### config.mk
export PLATFORM = ihp-sg13g2
export DESIGN_NAME = muller_c_proj_core
export DESIGN_NICKNAME = d
export VERILOG_FILES = /design/src/rtl/muller_c_proj_core.sv
export SDC_FILE = /design/constraint.sdc
export NUM_CORES = 1
export LEC_CHECK = 0
export ABC_AREA = 1
export BUFFER_PORTS_ARGS = -buffer_cell sg13g2_buf_1
export CAP_MARGIN = 25
export CORE_AREA = 18 18 100 103
export CTS_CLUSTER_DIAMETER = 80
export CTS_CLUSTER_SIZE = 8
export DETAILED_ROUTE_END_ITERATION = 6
export DIE_AREA = 0 0 118 121
export HOLD_SLACK_MARGIN = 0.12
export PLACE_DENSITY = 0.76
export RECOVER_POWER = 50
export SYNTH_ARGS = -nofsm -noshare
export SYNTH_HDL_FRONTEND = slang
export SYNTH_SLANG_ARGS = --single-unit
### constraint.sdc
create_clock -name clk -period 1 [get_ports clk]
set_input_delay 0.1 -clock clk [delete_from_list [all_inputs] [get_ports clk]]
set_output_delay 0.1 -clock clk [all_outputs]
set_load 0.02 [all_outputs]
### src/rtl/muller_c_proj_core.sv
// Clocked model of NCH two-input Muller C-elements with change pulses,
// saturating transition counters and a sticky invariant-violation flag.
module muller_c_proj_core #(
  parameter int NCH   = 3,
  parameter int CNT_W = 8
) (
  input  logic                 clk,
  input  logic                 rst_n,
  input  logic [2*NCH-1:0]     io_in,
  output logic [NCH-1:0]       c_out,
  output logic [NCH-1:0]       change,
  output logic [NCH*CNT_W-1:0] cnt_flat,
  output logic                 prop_fail
);

  logic [NCH-1:0]   a, b, c_next;
  logic [NCH-1:0]   c_q, c_prev, change_q;
  logic [NCH-1:0]   a_prev, b_prev;
  logic [CNT_W-1:0] cnt [NCH];
  logic             prop_fail_q, violation;

  always_comb begin
    a      = '0;
    b      = '0;
    c_next = '0;
    for (int unsigned k = 0; k < NCH; k++) begin
      a[k]      = io_in[2*k];
      b[k]      = io_in[2*k+1];
      c_next[k] = (a[k] == b[k]) ? a[k] : c_q[k];
    end
  end

  // Invariant check: the output produced on the last edge must be consistent
  // with the inputs that were sampled on that edge.
  always_comb begin
    violation = 1'b0;
    for (int unsigned k = 0; k < NCH; k++) begin
      if (a_prev[k] == b_prev[k]) begin
        if (c_q[k] != a_prev[k]) violation = 1'b1;
      end else begin
        if (c_q[k] != c_prev[k]) violation = 1'b1;
      end
    end
  end

  always_ff @(posedge clk or negedge rst_n) begin
    if (!rst_n) begin
      c_q         <= '0;
      c_prev      <= '0;
      change_q    <= '0;
      a_prev      <= '0;
      b_prev      <= '0;
      prop_fail_q <= 1'b0;
      for (int unsigned k = 0; k < NCH; k++) cnt[k] <= '0;
    end else begin
      c_q         <= c_next;
      c_prev      <= c_q;
      change_q    <= c_next ^ c_q;
      a_prev      <= a;
      b_prev      <= b;
      prop_fail_q <= prop_fail_q | violation;
      for (int unsigned k = 0; k < NCH; k++) begin
        if ((c_next[k] != c_q[k]) && (cnt[k] != '1)) cnt[k] <= cnt[k] + 1'b1;
      end
    end
  end

  always_comb begin
    cnt_flat = '0;
    for (int unsigned k = 0; k < NCH; k++) cnt_flat[k*CNT_W +: CNT_W] = cnt[k];
  end

  assign c_out     = c_q;
  assign change    = change_q;
  assign prop_fail = prop_fail_q;

endmodule

After elaboration in Yosys (flattened, before gate mapping). Cells that the tools add are included.

Output and inout bits: 31. Word-level logic and storage cells: 47. Register bits: 40. Input port bits: 8.

Reductions and logical operators: 3. Bitwise operators: 2. $add $sub $neg: 3. Equal/unequal tests: 18. Mux-type cells: 12.

Operators by type and width (number): adder 8 x 1 -> 8 bit (second input constant) (3); inequality test 8 bit (second input constant) (3); 2-to-1 mux 1 bit (12); inequality test 1 bit (9); == test 1 bit (6); logical AND 1 bit (3); XOR 3 bit (1); OR 1 bit (1).

Longest topological paths before layout. Gate-level depths: netlist of the first run.

Depth in word-level cells: 8. Gate-level depth with buffers: 7. Mapped depth without buffers: 7.

Least setup slack after synthesis of the first run. Ideal clock, no wire load.

Path kind: register to register. Start point: reg cnt, in the netlist cnt_flat[0]. End point: reg cnt, in the netlist cnt_flat[5]. Library setup time: 127 ps. Slack: -41 ps. Cell stages (with the launch flop): 8. Arrival time: 914 ps. Clock period less this slack: 1041 ps. Buffers on the path: 1. Data required time: 873 ps. Cells stage by stage: dfrbpq_1 -> nand3_1 -> nor3_2 -> nand3b_1 -> nand2_2 -> buf_8 -> nand2_1 -> o21ai_1.

Cells in the longest elaborated chain, start to end: 2. Elaborated cells between the ends (all ways): 3. Classes of those cells: add/sub (1); eq/ne (1); reduce/logical (1).

RTL lines: start, declared (RTL line 19) `logic [CNT_W-1:0] cnt [NCH];`; parallel branches: the longest is 2 deep, another holds adder 8 x 1 -> 8 bit.

Several ways; the timed one is not identified. A chain may end at the register's enable or synchronous reset.

Worst setup path after layout of the first run.
Start point: reg cnt, in the netlist cnt_flat[18]. End point: reg cnt, in the netlist cnt_flat[22].

Same word-level chain as after synthesis.

==> results of run 1 <==
==> kinds of logic (layout without fill, tap and decap cells) <==
logic type                Yosys count  after routing  share of synthesized area [%]
AOI/OAI and AO/OA                  27             27                          7.875
DFF                                40             40                          61.19
and+or+nand+nor                    71             71                          19.04
buffers and inverters              22            121                          4.646
xor gates and xnor gates           16             16                          7.252
==> area by class of cell <==
class	instances	share of cell area, %
flip-flops and latches	40	47.65
multi-input cells	114	27.56
repair buffers	85	17.73
clock buffers	16	4.388
inverters	20	2.677
==> Yosys cell counts <==
| cell | instances | area, um^2 |
|---|---|---|
| buf_4 | 1 | 14.52 |
| nor2_1 | 7 | 50.80 |
| nand2b_1 | 5 | 45.36 |
| nand2_2 | 3 | 32.66 |
| dfrbpq_1 | 40 | 1960 |
| buf_8 | 1 | 23.59 |
| nor3_2 | 2 | 32.66 |
| a21o_1 | 2 | 25.40 |
| nor3_1 | 3 | 27.22 |
| nand3b_1 | 1 | 12.70 |
| nand3_1 | 18 | 163.3 |
| inv_2 | 1 | 7.258 |
| inv_1 | 19 | 103.4 |
| xor2_1 | 1 | 14.52 |
| nand2_1 | 26 | 188.7 |
| nand4_1 | 1 | 10.89 |
| nor2b_1 | 5 | 45.36 |
| o21ai_1 | 15 | 136.1 |
| xnor2_1 | 15 | 217.7 |
| a21oi_1 | 10 | 90.72 |
==> power by group through the flow <==
stage                     registers, mW  logic (mW)  clock network (mW)
after detailed placement           2.76        1.00                   0
after global routing               2.76        1.25               0.870
after CTS                          2.74        1.04               0.788
final                              2.73        1.12               0.764
after floorplan                    2.96       0.412                   0
after global placement             2.75       0.984                   0
==> final timing paths <==
kind                                 to  slack, ns  cells after the start
hold reg to reg               c_prev[2]       0.22                      0
setup reg to reg           cnt_flat[22]      0.006                      7
setup / recovery           cnt_flat[22]      0.006                      7
max in group asynchronous   cnt_flat[3]       0.37                      3
hold / removal                 c_out[0]       0.15                      3
min in group asynchronous  cnt_flat[21]       0.17                      1
==> flip-flops by register name (all words and copies together), names as in the netlist <==
register,cells
cnt_flat,24
a_prev,3
b_prev,3
c_out,3
c_prev,3
change,3
prop_fail,1
==> per-layer routing <==
metal   part of all wire, %  vias to the layer above  track usage (%)
Metal2                   61                      634            16.81
Metal5                    0                        -                0
Metal1                    -                      798                -
Metal3                   36                       28            7.189
Metal4                  2.3                        0                0
==> what timing repair did <==
item | CTS | global route
setup buffers | 2 | 15
resized for setup | 0 | 15
pin swaps | 2 | 10
hold buffers | 9 | 0
endpoints found under the hold margin | 9 | 0
setup endpoints to repair | 2 | 19
==> worst max-delay path: cells and delay by family, from the launching register on <==
family / cells / cell delay [ns]
buf+inv: 1 / 0.13
compound gates: 1 / 0.10
simple gates: 5 / 0.46
flops: 1 / 0.19
==> results.md, run 1 <==
* Status: finished, final reports clean
* CTS tree: done
* WL final at 5631 um
* CP cell instances: nand3_1, buf_2, nor2_2, nand2_2, o21ai_1, nand3_1, nand2_1
* Pre-CTS setup slack at 0.01202 ns
* Area occupied by multi-input gates at 1139 um^2
* IO buf count at 38
* Htree depth at 3
* Fill count at 372
* Final Total Pwr at 4.612 mW
* Site row count at 22
* GRT Util Overall at 5.640%
* P_sw at 1.160 mW
* Metal4 WL at 132 um
* Post-Syn Nets at 184
* Post-Layout Inst Area at 4135 um^2
* Slew Limit Fails at 0
* Peak supply drop at 7.402 mV
* Setup TNS at 0 ns
* Worst-Margin Slew at 0.2144 ns
* Tcrit/Tclk final at 99.39%
* Core ar. at 6786 um^2
* Synth cell types at 20
* Most frequent cells in the layout: 75 x buf_1, 34 x dfrbpq_1, 22 x nand2_1
* Final setup vio count at 0
* Pins over their fanout limit at 0
* Most common cell after layout, fill and taps aside: buf_1
* # nets final at 278
* Max_cap viols at 0
* Hold Path Class: primary input to register
* Worst-path fanout max at 2
* Critical Path Start: cnt_flat[18]
* Highest Clock Rate at 1006 MHz
* GP Congestion at 0.4717
* Rel. slew slack at 91.45%
* Unrepaired setup endpoints after global routing: yes
* Largest net degree at the start of global routing at 9
* Final Hold Viols at 0
* Internal cell power at 3.452 mW
* Hold_ws at 0.1461 ns
* CP required at 1.11 ns
* Ys Warns at 1
* Die Wd at 118 um
* Worst path max stage delay at 0.19 ns
* GR Overflow Total at 0
* Register area share after synthesis at 61.19%
* Share of total power in combinational logic at 24.3%
* Via density at 5.309
* Metal2 wire length at 3458 um
* Register area at 1970 um^2
* Clk network pwr share at 16.6%
* Worst-path clk slew at 0.04 ns
* Most common cell on crit path: nand3_1
* Initial Util at 47.19%
* Worst r2r src: cnt_flat[18]
* Root Buffer: buf_4
* Post-Place Cells at 234
* Pleak at 186.4 nW
* Clk sinks at 40
* Final min period at 0.9939 ns
* Num CTS Buffers at 9
* Utilization after layout at 60.94%
* Final ANT Viol Nets at 0
* Min-delay src: io_in[0]
* Seq pwr share at 59.1%
* Die Footprint at 14,280 um^2
* Post-Synthesis Cells at 176
* Residual DRC count at 0
* DR WL/cell at 20.48 um
* Pwr/cell area at 1115 nW/um^2
* Worst clock skew at 0.004221 ns
* Nature of the critical path startpoint: register
* CP endpoint kind: register
* Non-filler cells in the finished layout at 275
* Ant. Diodes at 0
* Tap Count at 0
* Post-Syn Area per Cell at 18.20 um^2
* Syn-to-layout area delta at 29.12%
* Dpl cell area at 3676 um^2
* Post-route setup slack at 0.006057 ns
* Slowest-stage cell, CP: dfrbpq_1
* Iteration-0 DRC Markers at 68
* First-pass GRT wire length at 8704 um
* Metal3 wire length at 2040 um
* Layout cell share with drive strength beyond 1 at 14.18%
* # IOs at 39
* Max Buffers Root-to-Sink at 2
* Crit path kind: register to register
* HPWL Detailed at 3966 um
* Initial antenna violation count at 0
* Switch share at 25.14%
* Vias at 1,460
* TritonRoute pass-1 iters at 4
* Flops & latches, synth at 40
* Vert. Die Dim at 121 um
* Vias in the first global route at 1,405
* Worst-Skew Late Latency at 0.22 ns
* Worst Path Arrival at 1.10 ns
* Post-Synthesis Cell Area at 3202 um^2
No activity file was read; power rests on OpenSTA's default activity.
==> run 2: changes to the inputs <==
==> config.mk (replaced) <==
export PLATFORM = ihp-sg13g2
export DESIGN_NAME = muller_c_proj_core
export DESIGN_NICKNAME = d
export VERILOG_FILES = /design/src/rtl/muller_c_proj_core.sv
export SDC_FILE = /design/constraint.sdc
export NUM_CORES = 1
export LEC_CHECK = 0
export ABC_AREA = 0
export BUFFER_PORTS_ARGS = -buffer_cell sg13g2_buf_1
export CAP_MARGIN = 25
export CORE_AREA = 18 18 101 104
export CTS_CLUSTER_DIAMETER = 60
export CTS_CLUSTER_SIZE = 8
export DETAILED_ROUTE_END_ITERATION = 6
export DIE_AREA = 0 0 119 122
export HOLD_SLACK_MARGIN = 0.12
export PLACE_DENSITY = 0.81
export RECOVER_POWER = 50
export SYNTH_ARGS = -nofsm -noshare
export SYNTH_HDL_FRONTEND = slang
export SYNTH_SLANG_ARGS = --single-unit
==> run 2 against run 1 <==
Power decreased by 0.44%. Wire length shrank 7.7%. Largest power group unchanged. Worst hold slack improved by 0.026 ns.
==> results.md, run 2 <==
* Ant. Diodes at 0
* Tap Count at 0
* Syn-to-layout area delta at 24.58%
* Htree depth at 3
* Hold Path Stages at 3
* Slew Limit Fails at 0
* Num CTS Buffers at 9
* Min-delay src: io_in[2]
* Pins over their fanout limit at 0
* DR WL/cell at 20.78 um
* CP endpoint kind: register
* Worst-path fanout max at 6
* Rel. slew slack at 92.26%
* Core ar. at 6866 um^2
* Root Buffer: buf_4
* First-pass GRT wire length at 8510 um
* Unrepaired setup endpoints after global routing: no
* Vert. Die Dim at 122 um
* Final Hold Viols at 0
* Most frequent cells in the layout: 71 x buf_1, 38 x dfrbpq_1, 17 x mux2_1
* Largest net degree at the start of global routing at 9
* Crit path kind: register to register
* Metal4 usage at 0%
* GRT Util Overall at 5.367%
* IO buf count at 38
* Worst Path Arrival at 1.05 ns
* Iteration-0 DRC Markers at 53
* Worst-path clk slew at 0.04 ns
* Post-Syn Nets at 167
* Worst clock skew at 0.004262 ns
* Worst-Skew Late Latency at 0.22 ns
* Via density at 5.504
* Tcrit/Tclk final at 93.94%
* Top FF cell, synth: dfrbpq_1
* Final min period at 0.9394 ns
* Hold Path Class: primary input to register
* Ys Warns at 1
* Register area share after synthesis at 60.61%
* WL final at 5196 um
* Flops & latches, synth at 40
* Commonest cells in the netlist: 40 x dfrbpq_1, 17 x mux2_1, 16 x nand2_1, 12 x o21ai_1, 11 x nand4_1
* Worst r2r src: c_out[1]
* Worst-Margin Slew at 0.1942 ns
* Clk sinks at 40
* Grt peak-use layer: Metal2
* Final setup vio count at 0
* Cell taking the most area after synthesis: dfrbpq_1
* CTS tree: done
* TritonRoute pass-1 iters at 4
* Pleak at 199.1 nW
* Synth cell types at 19
* Highest Clock Rate at 1064 MHz
* Pwr/cell area at 1140 nW/um^2
* GP Congestion at 0.4944
* Vias in the first global route at 1,415
* Peak supply drop at 7.671 mV
* # nets final at 254
* Layout cell share with drive strength beyond 1 at 7.600%
* Reg2reg path depth at 5
* Final ANT Viol Nets at 0
* Max_cap viols at 0
* Die Footprint at 14,520 um^2
* Post-Synthesis Cells at 159
* Site row count at 22
* Post-Synthesis Cell Area at 3233 um^2
* Hold EP: change[1]
* Top-count cell post-synth: dfrbpq_1
* Metal3 Use GR at 7.753%
* Post-Syn Area per Cell at 20.33 um^2
* Initial Util at 47.09%
* R2r setup slk at 0.06 ns
* Final Total Pwr at 4.592 mW
* Die Wd at 119 um
* Synth area leaders: dfrbpq_1 61%, mux2_1 9.5%, nand4_1 3.7%
* Metal2 Resource Use GR at 14.71%
* HPWL Detailed at 3989 um
* Max Buffers Root-to-Sink at 2
* Hold_ws at 0.1722 ns
* Nature of the critical path startpoint: register
* Vias at 1,376
* # IOs at 39
* CP required at 1.11 ns
* Worst r2r dst: cnt_flat[14]
* Initial antenna violation count at 0
* Max reg flops at 24
* Residual DRC count at 0
* Status: finished, final reports clean
* Share of the synthesized area in the top cell type at 60.61%
* GR Overflow Total at 0
* Most common cell after layout, fill and taps aside: buf_1
-- run 2: cell types whose count changed in the layout (fill, tap and decap cells not counted), moves of 4 or more --
cell,before,now
mux2_1,0,17
xnor2_1,15,0
nand3_1,18,6
inv_1,19,8
nand4_1,1,11
and4_1,0,8
nand2_2,7,0
nand2_1,22,16
nor2_1,4,10
nor2b_1,5,0
buf_1,75,71
dfrbpq_1,34,38
dfrbpq_2,6,2
nor3_2,4,0
-- run 2: worst max path at each step --
stage,startpoint,endpoint,slack [ns],depth (start not counted)
floorplan,c_out[2],cnt_flat[22],0.02,5
global placement,io_in[5],cnt_flat[18],0.01,6
detailed placement,io_in[5],cnt_flat[18],-0.01,6
CTS,c_out[0],cnt_flat[5],0.04,5
global route,c_out[1],cnt_flat[14],0.006,5
finish,c_out[1],cnt_flat[14],0.06,5
-- run 2: logic make-up (layout without fill, tap and decap cells) --
group | count (synthesis) | after routing | synth area share, %
muxes | 18 | 18 | 10.16
AOI/OAI and AO/OA | 25 | 25 | 7.464
DFF | 40 | 40 | 60.61
xor gates and xnor gates | 2 | 2 | 0.8979
and+or+nand+nor | 63 | 63 | 18.52
buffers and inverters | 11 | 102 | 2.357
-- run 2: worst max-delay path, cell delays in order (launching register included) --
cell      delay, ns
dfrbpq_2       0.19
nand3b_1       0.10
o21ai_1        0.06
buf_2          0.13
and4_1         0.19
mux2_1         0.16
-- run 2: per-layer routing --
| layer | up-vias | wire [um] |
|---|---|---|
| Metal4 | 0 | 64 |
| Metal2 | 585 | 2948 |
| Metal1 | 777 | - |
| Metal5 | - | 0 |
| Metal3 | 14 | 2183 |
-- run 2: report_power, final --
part | internal [mW] | switching [mW] | total [mW]
clock | 0.397 | 0.353 | 0.750
combinational | 0.438 | 0.653 | 1.09
sequential | 2.61 | 0.138 | 2.75
-- run 2: metrics by stage --
stage	area, um^2	setup WS, ns	cells	TNS [ns]	util, %
2_1_floorplan	3237	0.01632	159	0	-
3_3_place_gp	3714	0.01068	225	0	54.10
3_5_place_dp	3714	-0.01410	225	-0.02292	54.10
4_1_cts	4003	0.03831	248	0	58.30
5_1_grt	4028	0.005505	250	0	58.67
6_report	4028	0.06059	250	0	58.67
-- run 2: area by class of cell --
type	instances	area, um^2
sequential	40	1963
timing repair buffer	79	649.6
inverter	8	43.55
multi-input combinational	108	1198
clock buffer	15	174.2
fill	359	2838
-- run 2: timing repair --
| item | 4_1_cts | 5_1_grt |
|---|---|---|
| pin swaps | 1 | 1 |
| endpoints found under the hold margin | 9 | 1 |
| hold buffers | 6 | 1 |
| endpoints found under the setup margin | 1 | 4 |
| gates resized for setup | 0 | 1 |
| setup buffers | 2 | 1 |
==> run 3: changes to the inputs <==
--- a/config.mk
+++ b/config.mk
@@ -8,13 +8,13 @@
 export ABC_AREA = 0
 export BUFFER_PORTS_ARGS = -buffer_cell sg13g2_buf_1
 export CAP_MARGIN = 25
-export CORE_AREA = 18 18 101 104
+export CORE_AREA = 18 18 133 136
 export CTS_CLUSTER_DIAMETER = 60
 export CTS_CLUSTER_SIZE = 8
 export DETAILED_ROUTE_END_ITERATION = 6
-export DIE_AREA = 0 0 119 122
+export DIE_AREA = 0 0 151 154
 export HOLD_SLACK_MARGIN = 0.12
-export PLACE_DENSITY = 0.81
+export PLACE_DENSITY = 0.48
 export RECOVER_POWER = 50
 export SYNTH_ARGS = -nofsm -noshare
 export SYNTH_HDL_FRONTEND = slang
==> constraint.sdc (replaced) <==
create_clock -name clk -period 1.2 [get_ports clk]
set_input_delay 0.12 -clock clk [delete_from_list [all_inputs] [get_ports clk]]
set_output_delay 0.12 -clock clk [all_outputs]
set_load 0.02 [all_outputs]
==> run 3 against run 2 <==
Power fell by 20%. Sequential share of layout area rose by 2.2 points. Cell area fell by 4.5%. Sequential power fell by 12%. Core utilization fell by 29 points. Combinational power fell by 38%. Via count fell by 4.8%. Clock skew fell by 0.0019 ns. Non-clock buffer count fell by 16. Critical endpoint is now cnt_flat[10]. Die area rose by 60%. Final cell count fell by 8.8%. Highest routed layer unchanged.
==> results.md, run 3 (synthesis results as in run 2) <==
* Status: finished, final reports clean
* Iteration-0 DRC Markers at 60
* Initial antenna violation count at 0
* Internal cell power at 2.754 mW
* Pwr/cell area at 952.0 nW/um^2
* Setup TNS at 0 ns
* Crit path kind: primary input to register
* HPWL Detailed at 4009 um
* Core ar. at 13,010 um^2
* Vias at 1,310
* Pins over their fanout limit at 0
* Residual DRC count at 0
* Worst-path clk slew at 0.04 ns
* Initial Util at 24.85%
* Tcrit/Tclk final at 95.21%
* Max Buffers Root-to-Sink at 2
* Worst Path Arrival at 1.25 ns
* Worst clock skew at 0.002357 ns
* GRT Util Overall at 3.451%
* GP Congestion at 0.4716
* Post-CTS resize count at 0
* Utilization after layout at 29.57%
* Share of total power in combinational logic at 18.5%
* Pleak at 582.8 nW
* Slew Limit Fails at 0
* Final min period at 1.142 ns
* Tap Count at 0
* Peak supply drop at 3.753 mV
* Hold Path Class: primary input to asynchronous set/reset pin
* TritonRoute pass-1 iters at 4
* Hold_ws at 0.1612 ns
* Switch share at 24.79%
* Highest Clock Rate at 875.3 MHz
* Htree depth at 3
* DR WL/cell at 23.47 um
* # IOs at 39
* CP endpoint kind: register
* # nets final at 238
* Max_cap viols at 0
* Clk sinks at 40
* Most frequent cells in the layout: 55 x buf_1, 40 x dfrbpq_1, 17 x mux2_1
* Post-Layout Inst Area at 3847 um^2
* IO buf count at 38
* Syn-to-layout area delta at 18.97%
* Vias in the first global route at 1,324
* First-pass GRT wire length at 8654 um
* Metal3 wire length at 2246 um
* Site row count at 30
* GR Overflow Total at 0
* Max reg flops at 24
* Unrepaired setup endpoints after global routing: no
* Layout cell share with drive strength beyond 1 at 5.263%
* Vert. Die Dim at 154 um
* Worst-Margin Slew at 0.2331 ns
* Metal4 WL at 46 um
* Final ANT Viol Nets at 0
* Largest net degree at the start of global routing at 9
* Rel. slew slack at 90.70%
* Metal2 wire length at 3059 um
* Critical Path Start: io_in[3]
* CTS tree: done
* Clk network pwr share at 15.4%
* P_sw at 0.9078 mW
* Final Hold Viols at 0
* Most common cell after layout, fill and taps aside: buf_1
* Final Total Pwr at 3.662 mW
* Worst-Skew Late Latency at 0.23 ns
* Dpl cell area at 3618 um^2
* Worst-path fanout max at 5
* Nature of the critical path startpoint: primary input
* Die Footprint at 23,250 um^2
* Ant. Diodes at 0
* Seq pwr share at 66.1%
* WL final at 5352 um
* Worst r2r src: c_out[2]
* Num CTS Buffers at 9
* Via density at 5.746
* Fill count at 891
* Die Wd at 151 um
* Final setup vio count at 0
* Root Buffer: buf_4
* CP required at 1.31 ns
* Highest routed layer: Metal4
run 3: worst paths after layout:
path / endpoint / slack, ns / cells past startpoint
max: cnt_flat[10] / 0.06 / 7
max in group asynchronous: cnt_flat[15] / 0.50 / 3
min reg2reg: c_prev[2] / 0.28 / 0
min: cnt_flat[2] / 0.16 / 1
max reg2reg: cnt_flat[22] / 0.20 / 5
min in group clk: c_prev[2] / 0.28 / 0
run 3: timing repair:
| item | CTS | global route |
|---|---|---|
| hold buffers | 6 | 0 |
| endpoints found under the hold margin | 9 | 0 |
| setup buffers | 0 | 2 |
| setup endpoints to repair | 0 | 5 |
run 3: power groups by stage:
stage | logic, mW | clock network [mW] | registers [mW]
floorplan | 0.279 | 0 | 2.56
global placement | 0.678 | 0 | 2.44
detailed placement | 0.684 | 0 | 2.45
CTS | 0.696 | 0.603 | 2.43
global route | 0.754 | 0.655 | 2.47
finish | 0.679 | 0.564 | 2.42
run 3: routing by layer:
layer | global-route usage, % | vias to the layer above
Metal1 | - | 743
Metal5 | 0 | -
Metal2 | 8.843 | 557
Metal3 | 5.296 | 10
Metal4 | 0 | 0
run 3: final cells by class:
class	count	area, um^2	share of cell area [%]
Multi-Input combinational cell	108	1198	31.13
Timing Repair Buffer	63	515.3	13.40
Inverter	8	43.55	1.132
Sequential cell	40	1960	50.94
Clock buffer	9	130.6	3.396
run 3: worst max-delay path: stages:
cell and delay (ns):
dlygate4sd3_1 0.36, buf_1 0.10, nand2b_1 0.09, o21ai_1 0.19, buf_1 0.14, nand3_1 0.10
mux2_1 0.15
run 3: per-stage QoR:
step                instances  setup WS (ns)
global placement          211         0.1218
detailed placement        211         0.1005
global route              228       0.001347
finish                    228        0.05750
CTS                       226        0.02817
floorplan                 159         0.1859
